**config.mk**
```make
export PLATFORM = asap7
export DESIGN_NAME = ppt_placar
export DESIGN_NICKNAME = d
export VERILOG_FILES = /design/src/rtl/ppt_pkg.sv /design/src/rtl/ppt_score_cnt.sv /design/src/rtl/ppt_placar.sv
export SDC_FILE = /design/constraint.sdc
export NUM_CORES = 1
export LEC_CHECK = 0
export ABC_AREA = 1
export BUFFER_PORTS_ARGS = -buffer_cell BUFx3_ASAP7_75t_R
export CORE_ASPECT_RATIO = 0.8
export CORE_MARGIN = 2.5
export CORE_UTILIZATION = 60
export CORNER = WC
export CTS_CLUSTER_SIZE = 16
export DETAILED_ROUTE_END_ITERATION = 7
export GPL_TIMING_DRIVEN = 1
export PLACE_DENSITY = 0.91
export SETUP_SLACK_MARGIN = 50.0
export SLEW_MARGIN = 20
export SYNTH_ARGS = -nofsm -noshare
export SYNTH_HDL_FRONTEND = slang
export SYNTH_SLANG_ARGS = --single-unit
export TNS_END_PERCENT = 100
```
**constraint.sdc**
```tcl
# times in ps, capacitances in fF
create_clock -name clk -period 980 [get_ports clk]
set_clock_uncertainty 15 [all_clocks]
set_input_delay 196 -clock clk [delete_from_list [all_inputs] [get_ports clk]]
set_output_delay 196 -clock clk [all_outputs]
set_load 10 [all_outputs]
```
**src/rtl/ppt_pkg.sv**
```systemverilog
// Shared encodings for the rock-paper-scissors match path: the winner code,
// the scorekeeper state, and the round-result code that the judge also uses.
package ppt_pkg;

  // Match result as presented on the winner output
  typedef enum logic [1:0] {
    W_NONE = 2'b00,
    W_J1   = 2'b01,
    W_J2   = 2'b10,
    W_DRAW = 2'b11
  } winner_t;

  // Scorekeeper state
  typedef enum logic [1:0] {
    S_IDLE = 2'b00,
    S_PLAY = 2'b01,
    S_DONE = 2'b10
  } state_t;

  // Round result as {j1_w, j2_w} from the judge
  typedef enum logic [1:0] {
    R_TIE     = 2'b00,
    R_J2      = 2'b01,
    R_J1      = 2'b10,
    R_ILLEGAL = 2'b11
  } round_t;

endpackage

```
**src/rtl/ppt_score_cnt.sv**
```systemverilog
// Saturation-free up counter used for the player scores and the tie streak.
// Clear takes priority over increment; the owner guarantees no wrap-around.
module ppt_score_cnt #(
  parameter int unsigned W = 4
) (
  input  logic         clk,
  input  logic         rst_n,
  input  logic         clr,
  input  logic         inc,
  output logic [W-1:0] cnt
);

  logic [W-1:0] cnt_r;

  // Count register: clear first, then increment
  always_ff @(posedge clk or negedge rst_n) begin
    if (!rst_n) begin
      cnt_r <= '0;
    end else if (clr) begin
      cnt_r <= '0;
    end else if (inc) begin
      cnt_r <= cnt_r + W'(1'b1);
    end else begin
      cnt_r <= cnt_r;
    end
  end

  assign cnt = cnt_r;

endmodule

```
**src/rtl/ppt_placar.sv**
```systemverilog
// Match scorekeeper downstream of the round judge. Accepts one round per
// round_valid cycle while not DONE, tracks both scores, and freezes the
// result once a player reaches WINS_TO_MATCH until match_clear.
// Optional feature macro: PPT_TIE_LIMIT_EN -- a run of TIE_LIMIT consecutive
// ties ends the match as a draw. Without it ties never end a match and the
// tie-streak counter does not exist.
module ppt_placar
  import ppt_pkg::*;
#(
  parameter int unsigned WINS_TO_MATCH = 2,
  parameter int unsigned CNT_W         = 4
`ifdef PPT_TIE_LIMIT_EN
  , parameter int unsigned TIE_LIMIT   = 3
`endif
) (
  input  logic             clk,
  input  logic             rst_n,
  input  logic             round_valid,
  input  logic             j1_w,
  input  logic             j2_w,
  input  logic             match_clear,
  output logic             round_ready,
  output logic [CNT_W-1:0] score1,
  output logic [CNT_W-1:0] score2,
  output logic             match_done,
  output logic [1:0]       winner,
  output logic             err
);

  state_t     state_r;
  winner_t    winner_r;
  logic       done_r;
  logic       err_r;

  logic       ready_s;
  logic       accept_s;
  logic       inc1_s;
  logic       inc2_s;
  logic       tie_s;
  logic       illegal_s;
  logic       win1_s;
  logic       win2_s;
  logic       draw_s;
  round_t     round_s;

  assign ready_s  = (state_r != S_DONE);
  // A clear on the same edge drops the round entirely
  assign accept_s = round_valid && ready_s && !match_clear;
  assign round_s  = round_t'({j1_w, j2_w});

  // Decode the accepted round into score/tie/illegal events
  always_comb begin
    inc1_s    = 1'b0;
    inc2_s    = 1'b0;
    tie_s     = 1'b0;
    illegal_s = 1'b0;
    if (accept_s) begin
      case (round_s)
        R_J1:      inc1_s    = 1'b1;
        R_J2:      inc2_s    = 1'b1;
        R_TIE:     tie_s     = 1'b1;
        R_ILLEGAL: illegal_s = 1'b1;
        default:   illegal_s = 1'b1;
      endcase
    end else begin
      inc1_s    = 1'b0;
      inc2_s    = 1'b0;
      tie_s     = 1'b0;
      illegal_s = 1'b0;
    end
  end

  // A win is detected on the increment that lands on WINS_TO_MATCH
  assign win1_s = inc1_s && (score1 == CNT_W'(WINS_TO_MATCH - 32'd1));
  assign win2_s = inc2_s && (score2 == CNT_W'(WINS_TO_MATCH - 32'd1));

  ppt_score_cnt #(.W(CNT_W)) u_score1 (
    .clk   (clk),
    .rst_n (rst_n),
    .clr   (match_clear),
    .inc   (inc1_s),
    .cnt   (score1)
  );

  ppt_score_cnt #(.W(CNT_W)) u_score2 (
    .clk   (clk),
    .rst_n (rst_n),
    .clr   (match_clear),
    .inc   (inc2_s),
    .cnt   (score2)
  );

`ifdef PPT_TIE_LIMIT_EN
  logic [CNT_W-1:0] tie_cnt_s;
  logic             tie_clr_s;

  // Decisive rounds break the streak; illegal rounds leave it alone
  assign tie_clr_s = match_clear || inc1_s || inc2_s;
  assign draw_s    = tie_s && (tie_cnt_s == CNT_W'(TIE_LIMIT - 32'd1));

  ppt_score_cnt #(.W(CNT_W)) u_tie_cnt (
    .clk   (clk),
    .rst_n (rst_n),
    .clr   (tie_clr_s),
    .inc   (tie_s),
    .cnt   (tie_cnt_s)
  );
`else
  assign draw_s = 1'b0;
`endif

  // Match FSM with registered result, done and sticky error flags
  always_ff @(posedge clk or negedge rst_n) begin
    if (!rst_n) begin
      state_r  <= S_IDLE;
      winner_r <= W_NONE;
      done_r   <= 1'b0;
      err_r    <= 1'b0;
    end else if (match_clear) begin
      state_r  <= S_IDLE;
      winner_r <= W_NONE;
      done_r   <= 1'b0;
      err_r    <= 1'b0;
    end else begin
      case (state_r)
        S_IDLE, S_PLAY: begin
          if (accept_s) begin
            if (illegal_s) begin
              err_r <= 1'b1;
            end
            if (win1_s) begin
              state_r  <= S_DONE;
              winner_r <= W_J1;
              done_r   <= 1'b1;
            end else if (win2_s) begin
              state_r  <= S_DONE;
              winner_r <= W_J2;
              done_r   <= 1'b1;
            end else if (draw_s) begin
              state_r  <= S_DONE;
              winner_r <= W_DRAW;
              done_r   <= 1'b1;
            end else begin
              state_r  <= S_PLAY;
            end
          end
        end
        S_DONE: begin
          state_r <= S_DONE;
        end
        default: begin
          state_r  <= S_IDLE;
          winner_r <= W_NONE;
          done_r   <= 1'b0;
        end
      endcase
    end
  end

  assign round_ready = ready_s;
  assign match_done  = done_r;
  assign winner      = winner_r;
  assign err         = err_r;

endmodule
```
==> results of run 1 <==
[power by group through the flow]
| stage | Sequential [W] | Clock [W] | Combinational, W |
|---|---|---|---|
| 5_1_grt | 0.00000846 | 0.0000102 | 0.00000577 |
| 6_report | 0.00000844 | 0.00000941 | 0.00000549 |
| 4_1_cts | 0.00000844 | 0.00000961 | 0.00000552 |
| 3_3_place_gp | 0.00000867 | 0 | 0.00000547 |
| 3_5_place_dp | 0.00000869 | 0 | 0.00000551 |
| 2_1_floorplan | 0.00000863 | 0 | 0.00000440 |
[cell families (layout without fill, tap and decap cells)]
logic type / after synthesis / after routing / share of synthesized area (%)
DFF: 14 / 14 / 37.5
buffers and inverters: 24 / 44 / 10.3
AOI/OAI and AO/OA: 19 / 19 / 15.1
and+or+nand+nor: 47 / 47 / 34.5
xor gates and xnor gates: 2 / 2 / 2.27
other: 1 / 14 / 0.309
[worst paths after layout]
kind / start / end / slack [ps] / depth (start not counted)
min: match_done$_DFFE_PN0P_ / match_done$_DFFE_PN0P_ / 68 / 1
max: state_r[1]$_DFFE_PN0P_ / round_ready / 473 / 3
max reg2reg: state_r[0]$_DFFE_PN0P_ / u_score1.cnt[1]$_DFFE_PN0P_ / 611 / 6
min in group asynchronous: rst_n / u_score2.cnt[3]$_DFFE_PN0P_ / 109 / 1
max in group asynchronous: rst_n / u_score2.cnt[0]$_DFFE_PN0P_ / 815 / 1
min reg2reg: match_done$_DFFE_PN0P_ / match_done$_DFFE_PN0P_ / 68 / 1
[per-layer routing]
metal | share of wire, % | routed length [um] | global-route usage [%]
M7 | 0 | 0 | 0
M6 | 0 | 0 | 0
M5 | 4.4 | 11 | 1.05
M4 | 11 | 27 | 2.41
M3 | 46 | 115 | 6.15
M2 | 38 | 96 | 6.99
[cells in the final DEF (no fill, tap or decap), types with 3 or more instances in the layout]
cell type     n
NAND2x1      16
OR3x1         4
NAND2x2       3
AOI21x1       4
DFFASRHQNx1  14
INVx2         4
NOR2x1       13
BUFx2         3
BUFx3        18
OAI21x1      11
INVx1        17
TIEHIx1      14
AO21x1        3
[worst max-delay path: stages (launching register included)]
cell,delay (ps)
DFFASRHQNx1,116
INVx2,31
NAND2x2,29
BUFx3,55
[cell type report]
type | instances | area [um^2]
flip-flops and latches | 14 | 5.31
tie cells | 14 | 0.612
fillers | 106 | 4.43
well taps | 30 | 0.875
multi-input cells | 68 | 7.33
inverters | 22 | 1.12
clock buffers | 4 | 0.394
repair buffers | 18 | 1.57
[state kept, by name (all words and copies together) (netlist names)]
name / flops
u_score1.cnt: 4
u_score2.cnt: 4
match_done: 1
winner: 2
err: 1
state_r: 2
[stage by stage]
| stage | hold WS [ps] | instances | total power [W] | area (um^2) | setup WS (ps) |
|---|---|---|---|---|---|
| final | 67.9 | 170 | 0.0000233 | 17.2 | 473 |
| after global routing | 70.3 | 170 | 0.0000244 | 17.2 | 461 |
| after CTS | 68.7 | 170 | 0.0000236 | 17.2 | 470 |
| after detailed placement | 69.8 | 166 | 0.0000142 | 16.8 | 503 |
| after global placement | 68.5 | 166 | 0.0000141 | 16.8 | 511 |
| after floorplan | 64.3 | 120 | 0.0000130 | 14.7 | 544 |
==> impl_metrics.yaml, run 1 <==
logic_synthesis:
  synth_area_um2: 14.1
  ys_async_sr_fraction_pct: 100
  synth.most_common_cell: "INVx1"
  synth_warnings: 1
  synth_area_leaders: "DFFASRHQNx1, NAND2x1, OAI21x1"
  ys.flop_type: "DFFASRHQNx1"
  yosysSeqAreaShare_pct: 37.5
  synth_cell_type_count: 23
  syn_area_per_cell_um2: 0.132
  syn_inst: 107
  synth_top_area_cell: "DFFASRHQNx1"
  ys_seq_elements: 14
  netlist_top_cells_count: "INVx1, NAND2x1, DFFASRHQNx1, NOR2x1, OAI21x1"
  yosys.area.top_type_share_pct: 37.5
timing:
  rsz0062_at_grt: "false"
  tns_ps: 0
  finalHoldViolations: 0
  fmax_mhz: 1970
  worst_pin_slew_ps: 80.3
  slew_headroom_pct: 74.9
  min_period_ps: 507
  fin_crit_sh_pct: 51.8
  final_max_slew_viol_count: 0
  finalSetupViolations: 0
clock_network:
  cts_sinks: 14
  clockBufferDepth: 2
  cts_resized: 0
  ctsHoldBuffers: 0
  cts-root-buf: "BUFx2"
  postCtsSetupRepairBufs: 0
  path_clk_slew_ps: 39
  h-tree-depth: 1
  cts_buffers: 3
  clock_latency_ps: 63
  cts_tree: "built"
route:
  routed_wl_um: 251
  drtIter0Drc: 17
  drcViolationCount: 0
  wl_per_cell_um: 1.48
  firstDrtPassIters: 2
  via_per_inst: 5.53
  vias: 940
  ant_nets: 0
pwr:
  p_sw_share_pct: 35.9
  p_int_w: 0.0000148
  vdd_drop_max_mv: 0.768
  pwr-share-seq_pct: 36.2
  p_leak_nw: 196
  switchingPower_w: 0.00000838
  power_frac_clock_pct: 40.3
  pwr-share-comb_pct: 23.5
  power.density_nw_per_um2: 1360
cells_and_area:
  area_growth_pct: 21.7
  utilization_pct: 79.5
  final_nets: 147
  drive_gt1_share_pct: 27.1
  antenna_cells: 0
run_status:
  status: "finished, final reports clean"
floorplan:
  rows: 15
  core_um2: 21.7
  die-area_um2: 97.4
  dieWidth_um: 10.4
  initial_core_util_pct: 65.3
  ios: 19
  dieHeight_um: 9.34
grt:
  grt_max_degree: 15
  first_global_vias: 856
  grt_pass1_wl_um: 417
  grt_overflow_total: 0
  grt_usage_pct: 3.38
setup_path:
  critPathRequiredTime_ps: 769
  cp.arrival_ps: 296
  end_kind: "primary output"
  crit_fanout: 3
  start_kind: "flip-flop"
  criticalPathCategory: "flip-flop to primary output"
placement:
  dp_hpwl_um: 218
  gp_congestion: 0.495
  io_buffers: 18
min_path:
  min_path_type: "flip-flop to flip-flop"
job:
  maxCapViolCount: 0
(Power assumes the default switching activity.)
==> run 2, diff against run 1 <==
--- a/config.mk
+++ b/config.mk
@@ -9,12 +9,12 @@
 export BUFFER_PORTS_ARGS = -buffer_cell BUFx3_ASAP7_75t_R
 export CORE_ASPECT_RATIO = 0.8
 export CORE_MARGIN = 2.5
-export CORE_UTILIZATION = 60
+export CORE_UTILIZATION = 55
 export CORNER = WC
 export CTS_CLUSTER_SIZE = 16
 export DETAILED_ROUTE_END_ITERATION = 7
 export GPL_TIMING_DRIVEN = 1
-export PLACE_DENSITY = 0.91
+export PLACE_DENSITY = 0.85
 export SETUP_SLACK_MARGIN = 50.0
 export SLEW_MARGIN = 20
 export SYNTH_ARGS = -nofsm -noshare
==> constraint.sdc (replaced) <==
# times in ps, capacitances in fF
create_clock -name clk -period 490 [get_ports clk]
set_clock_uncertainty 15 [all_clocks]
set_input_delay 98 -clock clk [delete_from_list [all_inputs] [get_ports clk]]
set_output_delay 98 -clock clk [all_outputs]
set_load 10 [all_outputs]
==> impl_metrics.yaml, run 2 (synthesized netlist as in run 1, its figures left out) <==
pwr:
  pwr-share-seq_pct: 36.2
  power.density_nw_per_um2: 2690
  p_sw_share_pct: 36.1
  switchingPower_w: 0.0000168
  vdd_drop_max_mv: 2.00
  p_int_w: 0.0000295
  pwr-share-comb_pct: 23.3
  power_frac_clock_pct: 40.5
  p_leak_nw: 196
  total_power_w: 0.0000465
setup_path:
  critPathRequiredTime_ps: 377
  reg2reg_depth: 6
  start_kind: "flip-flop"
  rr_startpoint: "state_r[0]$_DFFE_PN0P_"
  crit_fanout: 3
  r2r_slack_ps: 121
  rr_endpoint: "u_score1.cnt[2]$_DFFE_PN0P_"
  crit_slowest_cell: "DFFASRHQNx1"
  end_kind: "primary output"
  worstPathCellList: "INVx2 > NAND2x2 > BUFx3"
  crit_path_max_incr_delay_ps: 118
  cp.arrival_ps: 297
  criticalPathCategory: "flip-flop to primary output"
clock_network:
  path_clk_slew_ps: 39
  h-tree-depth: 1
  clockBufferDepth: 2
  cts_buffers: 3
  ctsHoldBuffers: 0
  cts_tree: "built"
  clock_latency_ps: 63
  cts_resized: 0
  cts_sinks: 14
  cts-root-buf: "BUFx2"
  postCtsSetupRepairBufs: 0
cells_and_area:
  area_growth_pct: 22.2
  drive_gt1_share_pct: 27.1
  final_nets: 147
  final_common_cell: "BUFx3"
  nFillCells: 141
  utilization_pct: 71.2
  antenna_cells: 0
  final_cell_mix: "BUFx3, INVx1, NAND2x1"
  stdcell_area_um2: 17.3
floorplan:
  core_um2: 24.3
  dieHeight_um: 9.54
  ios: 19
  dieWidth_um: 10.7
  initial_core_util_pct: 58.3
  die-area_um2: 102
  rows: 16
timing:
  final_max_slew_viol_count: 0
  fmax_mhz: 2440
  finalHoldViolations: 0
  min_period_ps: 410
  slew_headroom_pct: 73.5
  worst_pin_slew_ps: 84.7
  tns_ps: 0
  finalSetupViolations: 0
  fin_crit_sh_pct: 83.6
  rsz0062_at_grt: "false"
route:
  drcViolationCount: 0
  via_per_inst: 5.40
  firstDrtPassIters: 2
  routed_wl_um: 250
  vias: 929
  ant_nets: 0
  wl_per_cell_um: 1.45
  drtIter0Drc: 8
min_path:
  min_path_type: "input port to asynchronous set/reset pin"
grt:
  grt_max_degree: 15
  grt_overflow_total: 0
  grt_pass1_wl_um: 421
  first_global_vias: 924
  grt_usage_pct: 3.28
job:
  maxCapViolCount: 0
placement:
  dp_hpwl_um: 218
  gp_congestion: 0.499
  io_buffers: 18
  dpl-instance-area_um2: 16.9
run_status:
  status: "finished, final reports clean"
run 2: how the worst max path moves through the flow:
| stage | slack, ps | endpoint | startpoint | cells past startpoint |
|---|---|---|---|---|
| global route | 65 | round_ready | state_r[1]$_DFFE_PN0P_ | 3 |
| global placement | 118 | match_done$_DFFE_PN0P_ | match_clear | 7 |
| CTS | 78 | round_ready | state_r[1]$_DFFE_PN0P_ | 3 |
| floorplan | 122 | state_r[1]$_DFFE_PN0P_ | u_score1.cnt[0]$_DFFE_PN0P_ | 7 |
| detailed placement | 110 | winner[0]$_DFFE_PN0P_ | match_clear | 7 |
| finish | 80 | round_ready | state_r[1]$_DFFE_PN0P_ | 3 |
run 2: layout make-up:
class	instances	area, um^2	share of cell area (%)
multi-input cells	68	7.33	42.4
repair buffers	18	1.57	9.11
flip-flops and latches	14	5.31	30.7
tie cells	14	0.612	3.54
inverters	22	1.12	6.50
clock buffers	4	0.394	2.28
well taps	32	0.933	5.40
run 2: per-layer routing:
| metal | up-vias | GRT usage (%) | wire [um] | share of wire (%) |
|---|---|---|---|---|
| M7 | - | 0 | 0 | 0 |
| M6 | 0 | 0 | 0 | 0 |
| M5 | 0 | 0.939 | 10 | 4.0 |
| M4 | 13 | 2.44 | 24 | 9.6 |
| M3 | 30 | 6.26 | 124 | 50 |
| M2 | 509 | 6.47 | 91 | 36 |
| M1 | 377 | - | - | - |
run 2: power by group through the flow:
stage                      clock, W  sequential (W)  combinational [W]
after floorplan                   0       0.0000172         0.00000868
after global placement            0       0.0000173          0.0000108
after detailed placement          0       0.0000173          0.0000109
after CTS                 0.0000191       0.0000168          0.0000109
after global routing      0.0000202       0.0000169          0.0000114
final                     0.0000189       0.0000168          0.0000108
run 2: per-stage QoR:
| step | setup slack, ps | hold WS [ps] | instances |
|---|---|---|---|
| CTS | 77.6 | 12.3 | 172 |
| detailed placement | 110 | 68.4 | 168 |
| finish | 80.5 | 12.4 | 172 |
| global route | 64.6 | 8.51 | 172 |
| floorplan | 122 | 54.8 | 120 |
| global placement | 118 | 67.7 | 168 |
run 2: worst max-delay path, delay by kind of cell, from the launching register on:
kind	cells	cell delay [ps]
flops	1	117
simple gates	1	28
buf+inv	2	86
==> run 3, diff against run 2 <==
==> constraint.sdc (replaced) <==
# times in ps, capacitances in fF
create_clock -name clk -period 395 [get_ports clk]
set_clock_uncertainty 15 [all_clocks]
set_input_delay 79 -clock clk [delete_from_list [all_inputs] [get_ports clk]]
set_output_delay 79 -clock clk [all_outputs]
set_load 10 [all_outputs]
==> impl_metrics.yaml, run 3 (synthesized netlist as in run 1, its figures left out) <==
run_status:
  status: "finished, final reports clean"
route:
  drtIter0Drc: 12
  routed_wl_um: 314
  firstDrtPassIters: 3
  via_per_inst: 5.58
  drcViolationCount: 0
  vias: 1065
  wl_per_cell_um: 1.64
  ant_nets: 0
pwr:
  power_frac_clock_pct: 39.3
  power.density_nw_per_um2: 3010
  pwr-share-comb_pct: 26.3
  p_int_w: 0.0000375
  pwr-share-seq_pct: 34.4
  vdd_drop_max_mv: 2.16
  p_leak_nw: 272
  p_sw_share_pct: 36.9
  switchingPower_w: 0.0000221
placement:
  io_buffers: 18
  dp.cells: 169
  dp_hpwl_um: 223
  dpl-instance-area_um2: 17.2
  pre_cts_ws_ps: 25.6
  gp_congestion: 0.494
cells_and_area:
  multiInputGateArea_um2: 7.89
  stdcell_count: 191
  area_growth_pct: 40.8
  final_cell_mix: "BUFx2, NAND2x1, DFFASRHQNx1, TIEHIx1, BUFx3"
  final_nets: 166
  seq_area_um2: 5.31
  drive_gt1_share_pct: 44.0
  nFillCells: 96
  final_common_cell: "BUFx2"
  stdcell_area_um2: 19.9
  antenna_cells: 0
setup_path:
  worstSetupStartpoint: "state_r[1]$_DFFE_PN0P_"
  crit_fanout: 2
  critPathRequiredTime_ps: 301
  cp.arrival_ps: 275
  start_kind: "flip-flop"
  worstPathCellList: "BUFx3 > INVx3 > NAND2x2 > BUFx6f"
  rr_startpoint: "state_r[1]$_DFFE_PN0P_"
  end_kind: "primary output"
  crit_slowest_cell: "DFFASRHQNx1"
  criticalPathCategory: "flip-flop to primary output"
  rr_endpoint: "match_done$_DFFE_PN0P_"
  reg2reg_depth: 8
  r2r_slack_ps: 48
  crit_path_max_incr_delay_ps: 103
clock_network:
  cts_tree: "built"
  cts_buffers: 3
  cts-root-buf: "BUFx2"
  clock_latency_ps: 64
  cts_sinks: 14
  h-tree-depth: 1
  path_clk_slew_ps: 40
  clockBufferDepth: 2
timing:
  fin_crit_sh_pct: 93.4
  rsz0062_at_grt: "true"
  slew_headroom_pct: 78.0
  setup_slack_ps: 26.2
  finalSetupViolations: 0
  finalHoldViolations: 0
  worst_pin_slew_ps: 70.5
  fmax_mhz: 2710
  finalHoldWorstSlack_ps: 14.1
  tns_ps: 0
  final_max_slew_viol_count: 0
  min_period_ps: 369
job:
  maxCapViolCount: 0
floorplan:
  dieWidth_um: 10.7
  ios: 19
  dieHeight_um: 9.54
  initial_core_util_pct: 58.3
  rows: 16
  die-area_um2: 102
  core_um2: 24.3
grt:
  grt_max_degree: 15
  grt_pass1_wl_um: 469
  grt_usage_pct: 3.67
  grt_overflow_total: 0
  first_global_vias: 1002
min_path:
  min_path_type: "input port to asynchronous set/reset pin"
run 3: power groups by stage:
stage | combinational, W | sequential, W | clock, W
CTS | 0.0000153 | 0.0000206 | 0.0000236
finish | 0.0000157 | 0.0000206 | 0.0000236
global placement | 0.0000140 | 0.0000214 | 0
detailed placement | 0.0000141 | 0.0000214 | 0
global route | 0.0000165 | 0.0000207 | 0.0000248
floorplan | 0.0000110 | 0.0000214 | 0
run 3: layer usage:
layer  global-route usage [%]  wire length [um]  vias to the layer above  part of all wire [%]
M4                       2.04                36                       13                    11
M3                       7.42               154                       59                    49
M5                       1.35                13                        0                   4.1
M6                          0                 0                        0                     0
M1                          -                 -                      414                     -
M2                       7.08               110                      579                    35
M7                          0                 0                        -                     0
run 3: worst max path at each step:
| stage | slack (ps) | cells past startpoint | end |
|---|---|---|---|
| 2_1_floorplan | 41 | 7 | state_r[1]$_DFFE_PN0P_ |
| 3_3_place_gp | 32 | 7 | winner[0]$_DFFE_PN0P_ |
| 3_5_place_dp | 26 | 7 | winner[0]$_DFFE_PN0P_ |
| 4_1_cts | 26 | 4 | round_ready |
| 5_1_grt | 17 | 4 | round_ready |
| 6_report | 26 | 4 | round_ready |
run 3: area by class of cell:
cell class	instances	area share (%)
tie	14	3.07
timing repair buffer	37	17.7
clock buffer	4	1.98
sequential	14	26.6
inverter	22	6.30
multi-input combinational	68	39.6
tap	32	4.69
run 3: worst max-delay path, delay by kind of cell, from the launching register on:
kind          cells  cell delay (ps)
buf+inv           3               89
flops             1              103
simple gates      1               16
run 3: repair_timing:
| action | in CTS | in global routing |
|---|---|---|
| endpoints found under the setup margin | 19 | 18 |
| setup buffers | 12 | 5 |
| hold buffers | 1 | 0 |
| pin swaps | 7 | 2 |
| endpoints found under the hold margin | 14 | 0 |
| gates resized for setup | 11 | 17 |
run 3: through the flow:
step                      utilization (%)  total power [W]
final                                82.1        0.0000599
after global routing                 82.1        0.0000619
after CTS                            78.5        0.0000595
after detailed placement             70.9        0.0000355
after global placement               70.9        0.0000353
after floorplan                         -        0.0000324
